===== src/rtl/sbox_lane_pipe.sv =====
// Multi-lane AES S-box / inverse S-box, three register stages with a
// single global stall. Each lane substitutes one byte per beat; the mode
// and sideband tag ride along with the data.
module sbox_lane_pipe #(
  parameter int unsigned LANES = 4,
  parameter int unsigned TAG_W = 4
) (
  input  logic                 clk,
  input  logic                 rst_n,
  input  logic                 in_valid,
  output logic                 in_ready,
  input  logic                 in_inv,
  input  logic [8*LANES-1:0]   in_data,
  input  logic [TAG_W-1:0]     in_tag,
  output logic                 out_valid,
  input  logic                 out_ready,
  output logic [8*LANES-1:0]   out_data,
  output logic [TAG_W-1:0]     out_tag,
  output logic                 out_inv
);

  // GF(2^8) multiply modulo x^8+x^4+x^3+x+1.
  function automatic logic [7:0] gf_mul(input logic [7:0] a, input logic [7:0] b);
    logic [7:0] p;
    logic [7:0] aa;
    logic [7:0] bb;
    p  = '0;
    aa = a;
    bb = b;
    for (int unsigned i = 0; i < 8; i++) begin
      if (bb[0]) p = p ^ aa;
      aa = aa[7] ? ({aa[6:0], 1'b0} ^ 8'h1b) : {aa[6:0], 1'b0};
      bb = {1'b0, bb[7:1]};
    end
    return p;
  endfunction

  // Multiplicative inverse as a^254 (maps 0 to 0).
  function automatic logic [7:0] gf_inv(input logic [7:0] a);
    logic [7:0] t;
    logic [7:0] r;
    t = a;
    r = 8'h01;
    for (int unsigned i = 1; i < 8; i++) begin
      t = gf_mul(t, t);
      r = gf_mul(r, t);
    end
    return r;
  endfunction

  function automatic logic [7:0] affine(input logic [7:0] b);
    return b ^ {b[6:0], b[7]} ^ {b[5:0], b[7:6]} ^ {b[4:0], b[7:5]} ^
           {b[3:0], b[7:4]} ^ 8'h63;
  endfunction

  function automatic logic [2047:0] build_fwd();
    logic [2047:0] t;
    t = '0;
    for (int unsigned i = 0; i < 256; i++)
      t[8*i +: 8] = affine(gf_inv(i[7:0]));
    return t;
  endfunction

  function automatic logic [2047:0] build_inv(input logic [2047:0] f);
    logic [2047:0] t;
    t = '0;
    for (int unsigned i = 0; i < 256; i++)
      t[{f[8*i +: 8], 3'b000} +: 8] = i[7:0];
    return t;
  endfunction

  // Byte x of each table lives at bits [8x+7:8x].
  localparam logic [2047:0] SBOX_FWD = build_fwd();
  localparam logic [2047:0] SBOX_INV = build_inv(SBOX_FWD);

  logic advance;

  // Stage 1: eight candidate rows per table, indexed by x[7:5].
  logic [LANES-1:0][7:0][7:0] row_f_nxt;
  logic [LANES-1:0][7:0][7:0] row_i_nxt;
  logic [LANES-1:0][7:0][7:0] s1_row_f;
  logic [LANES-1:0][7:0][7:0] s1_row_i;
  logic [LANES-1:0][2:0]      s1_sel;
  logic                       s1_valid;
  logic                       s1_mode;
  logic [TAG_W-1:0]           s1_tag;

  // Stage 2: two candidates per lane, indexed by x[7].
  logic [LANES-1:0][1:0][7:0] cand_nxt;
  logic [LANES-1:0][1:0][7:0] s2_cand;
  logic [LANES-1:0]           s2_hi;
  logic                       s2_valid;
  logic                       s2_mode;
  logic [TAG_W-1:0]           s2_tag;

  logic [8*LANES-1:0]         out_nxt;

  // Global stall: everything moves only when the output slot can drain.
  always_comb begin
    advance  = !out_valid || out_ready;
    in_ready = advance;
  end

  // 32:1 lookup on x[4:0] for every row of both tables.
  always_comb begin
    row_f_nxt = '0;
    row_i_nxt = '0;
    for (int unsigned l = 0; l < LANES; l++) begin
      for (int unsigned r = 0; r < 8; r++) begin
        row_f_nxt[l][r] = SBOX_FWD[{r[2:0], in_data[8*l +: 5], 3'b000} +: 8];
        row_i_nxt[l][r] = SBOX_INV[{r[2:0], in_data[8*l +: 5], 3'b000} +: 8];
      end
    end
  end

  // Stage 1 register; payload loads only for real beats.
  always_ff @(posedge clk or negedge rst_n) begin
    if (!rst_n) begin
      s1_valid <= 1'b0;
      s1_mode  <= 1'b0;
      s1_tag   <= '0;
      s1_row_f <= '0;
      s1_row_i <= '0;
      s1_sel   <= '0;
    end else if (advance) begin
      s1_valid <= in_valid;
      if (in_valid) begin
        s1_mode  <= in_inv;
        s1_tag   <= in_tag;
        s1_row_f <= row_f_nxt;
        s1_row_i <= row_i_nxt;
        for (int unsigned l = 0; l < LANES; l++)
          s1_sel[l] <= in_data[8*l+5 +: 3];
      end
    end
  end

  // 4:1 select on x[6:5] plus table choice by mode.
  always_comb begin
    cand_nxt = '0;
    for (int unsigned l = 0; l < LANES; l++) begin
      for (int unsigned h = 0; h < 2; h++) begin
        cand_nxt[l][h] = s1_mode ? s1_row_i[l][{h[0], s1_sel[l][1:0]}]
                                 : s1_row_f[l][{h[0], s1_sel[l][1:0]}];
      end
    end
  end

  // Stage 2 register.
  always_ff @(posedge clk or negedge rst_n) begin
    if (!rst_n) begin
      s2_valid <= 1'b0;
      s2_mode  <= 1'b0;
      s2_tag   <= '0;
      s2_cand  <= '0;
      s2_hi    <= '0;
    end else if (advance) begin
      s2_valid <= s1_valid;
      if (s1_valid) begin
        s2_mode <= s1_mode;
        s2_tag  <= s1_tag;
        s2_cand <= cand_nxt;
        for (int unsigned l = 0; l < LANES; l++)
          s2_hi[l] <= s1_sel[l][2];
      end
    end
  end

  // Final 2:1 select on x[7].
  always_comb begin
    out_nxt = '0;
    for (int unsigned l = 0; l < LANES; l++)
      out_nxt[8*l +: 8] = s2_cand[l][s2_hi[l]];
  end

  // Output register; holds last beat through bubbles and stalls.
  always_ff @(posedge clk or negedge rst_n) begin
    if (!rst_n) begin
      out_valid <= 1'b0;
      out_data  <= '0;
      out_tag   <= '0;
      out_inv   <= 1'b0;
    end else if (advance) begin
      out_valid <= s2_valid;
      if (s2_valid) begin
        out_data <= out_nxt;
        out_tag  <= s2_tag;
        out_inv  <= s2_mode;
      end
    end
  end

endmodule


===== config.mk =====
export PLATFORM = asap7
export DESIGN_NAME = sbox_lane_pipe
export DESIGN_NICKNAME = d
export VERILOG_FILES = /design/src/rtl/sbox_lane_pipe.sv
export SDC_FILE = /design/constraint.sdc
export NUM_CORES = 2
export LEC_CHECK = 0
export BUFFER_PORTS_ARGS = -buffer_cell BUFx2_ASAP7_75t_R
export CELL_PAD_IN_SITES_DETAIL_PLACEMENT = 1
export CELL_PAD_IN_SITES_GLOBAL_PLACEMENT = 2
export CORE_ASPECT_RATIO = 2
export CORE_MARGIN = 0.75
export CORE_UTILIZATION = 47
export CORNER = TC
export CTS_CLUSTER_SIZE = 20
export DETAILED_ROUTE_END_ITERATION = 12
export PLACE_DENSITY = 0.95
export SLEW_MARGIN = 20
export SYNTH_ARGS = -nofsm -noshare
export SYNTH_HDL_FRONTEND = slang
export SYNTH_SLANG_ARGS = --single-unit

===== constraint.sdc =====
# times in ps, capacitances in fF
create_clock -name clk -period 530 [get_ports clk]
set_clock_uncertainty 10 [all_clocks]
set_input_delay 106 -clock clk [delete_from_list [all_inputs] [get_ports clk]]
set_output_delay 106 -clock clk [all_outputs]
set_load 2 [all_outputs]

==> run metrics <==
Syn Inst Count=around 6,000; placer's final routability congestion estimate=about 0.69; Post-Syn Area=around 740 sq um; Clock Path Buffers=3; dpl cells=about 6,600; Max-Slew Margin vs Limit=-2.43%; Synth top area share=about a third; synth top area cells=DFFASRHQNx1, OA211x2, AO21x1, NAND2x1, BUFx2; total power=between 6 and 7 mW; crit start category=flip-flop; final setup fails=0; Synth warnings=1; post-route antenna net violation count=0; Congestion Overflow GR=0; #FFs+latches synth=between 600 and 700; clk slew on worst S/H paths=around 18 ps; Antenna Cells=0; Fmax=2110 MHz; maxcap violations=0; dpl cell area=approximately 760 sq um; Skew-Pair Late Insertion Delay=around 93 ps; Sink Count=642; final hold vios=0; Post-CTS Resized=0; RSZ-0062 raised after global routing=false; clk root buf=BUFx16f; most frequent cells in the layout=AO21x1, DFFASRHQNx1, TIEHIx1; Die Wd=slightly below 30 um; synth-to-layout area growth=5.53%; DRC viols=0; initial drt markers=approximately 2,200; routed wire length=27,800 um; Slew @ Worst Pin=328 ps; async set-or-reset flop fraction in the synthesized netlist=between 90% and 100%; final setup margin=56.8 ps; M3 WL post-DR=14,500 um; WL M4=3240 um; fin cells=approximately 6,700; CP endpoint kind=flip-flop; starting density of the core=47.2%; Pins Over Slew Limit=14; WL/cell=between 4 and 5 um; Final min period=approximately 470 ps; Seq/Total Area, Yosys=33.0%; core box area=approximately 0.0016 sq mm; vias in the first global route=around 58,000; H-tree levels=2; Most used DFF post-synth=DFFASRHQNx1; number of CTS-inserted buffers=38; leakage=around 520 nW; vias=between 60,000 and 70,000; setup tns final=0 ps; Core Util, Final=between 40% and 50%; violated checks=slew limit; CTS tree=built; Peak VDD IR=roughly 0.0033 V; die area=0.00170 sq mm; # IOs=80; crit path kind=flip-flop to flip-flop; design area=778 sq um; most common cell after layout, fill and taps aside=AO21x1; power density over the cells=around 8000 mW/mm^2; status=finished with violations; first-pass GRT wire length=38,700 um; area leader, netlist=DFFASRHQNx1; GRT Total Usage=between 10% and 20%; crit path DAT=531 ps; IO buf count=79; Crit Path Max Fanout=86; Hold Path Class=primary input to asynchronous set/reset pin; Site Rows=a little over 200; Routed M2 length=~7300 um; Post-layout nets=roughly 6,200; largest net degree at the start of global routing=117; Via density=about 10; Die Ht=approximately 58 um; Critical Path RT=588 ps; Distinct cells, synth=50; dpl hpwl=between 15,000 and 20,000 um; 1st-pass router iterations=5; dpl ws=between 70 and 80 ps; ratio of cells with drive above 1 in the final layout=between 20 and 30%; post-route clock period utilization=between 80% and 90%; hold slack=between 15 and 20 ps; synthesized area per cell=0.126 sq um
-- path summary, 6_finish.rpt --
kind                       cells after the start  slack (ps)                      start                   endpoint
max                                            5          57      out_valid$_DFFE_PN0P_  s1_row_f[151]$_DFFE_PN0P_
min                                            2          18                      rst_n   s1_row_f[62]$_DFFE_PN0P_
max reg2reg                                    5          57      out_valid$_DFFE_PN0P_  s1_row_f[151]$_DFFE_PN0P_
min reg2reg                                    1          47  s1_row_i[221]$_DFFE_PN0P_  s1_row_i[221]$_DFFE_PN0P_
max in group asynchronous                      3         297                      rst_n      s2_tag[1]$_DFFE_PN0P_
min in group clk                               2          24                in_data[30]     s1_sel[10]$_DFFE_PN0P_
-- cell type report --
| cell class | count | area, sq um |
|---|---|---|
| Clock buffer | 45 | 17.3 |
| Clock inverter | 2 | 0.467 |
| Fill cell | 10713 | 785 |
| Inverter | 479 | 21.3 |
| Multi-Input combinational cell | 4057 | 422 |
| Sequential cell | 642 | 243 |
| Tap cell | 518 | 15.1 |
| Tie cell | 642 | 28.1 |
| Timing Repair Buffer | 306 | 30.7 |
-- power breakdown --
part           total (mW)  switching (mW)  internal, mW
clock network        1.26           0.520         0.738
logic                2.61            1.43          1.17
registers            2.30           0.341          1.96
total                6.17            2.30          3.87
-- layer usage --
metal  global-route usage [%]  vias to the layer above  part of all wire [%]
M2                       35.6                    36240                    26
M1                          -                    21093                     -
M7                      0.935                        -                  0.54
M6                      0.100                       37                 0.083
M3                       41.9                     6930                    52
M4                       3.38                     1439                    12
M5                       11.0                       44                   9.7
-- flip-flops by register name (all words and copies together) (netlist names) --
register and cells:
s2_tag 4, s2_mode 1, s1_valid 1, s2_cand 64, s1_mode 1, s1_sel 12, s2_valid 1, s1_row_f 256
out_tag 4, s1_row_i 256, out_data 32, out_valid 1, s1_tag 4, out_inv 1, s2_hi 4
-- repair_timing --
action / in CTS / in global routing
setup buffers: 0 / 0
hold buffers: 1 / 0
hold endpoints to repair: 5 / 0
-- critical path: stages (launching register included) --
cell,delay [ps]
DFFASRHQNx1,77
OAI21x1,56
BUFx24,57
BUFx24,38
AO32x1,85
AOI21x1,16
-- synthesized netlist by cell type (17+ instances only) --
library cell / n
BUFx6f: 17
AOI21x1: 132
AND4x1: 87
AOI22x1: 44
OR3x1: 235
NOR2x1: 126
AOI221x1: 20
NAND2x1: 611
OA211x2: 572
AO22x1: 33
OAI22x1: 46
AOI211x1: 23
OA222x2: 25
AO21x1: 710
BUFx3: 94
INVx1: 469
OR2x2: 58
AND2x2: 234
OAI21x1: 93
DFFASRHQNx1: 642
OA21x2: 311
OR4x1: 116
AND3x1: 155
AO221x1: 170
XNOR2x2: 39
BUFx2: 530
AO32x1: 115
-- kinds of logic (layout without fill, tap and decap cells) --
kind of cell | count (synthesis) | count (layout) | share of synthesized area (%)
DFF | 642 | 642 | 33.0
buffers and inverters | 1132 | 832 | 9.79
adders and majority gates | 7 | 7 | 0.125
and+or+nand+nor | 1657 | 1657 | 20.3
other | 1 | 642 | 0.00593
AOI/OAI and AO/OA | 2342 | 2342 | 35.7
xor gates and xnor gates | 51 | 51 | 1.11
No activity file was read; power rests on OpenSTA's default activity.
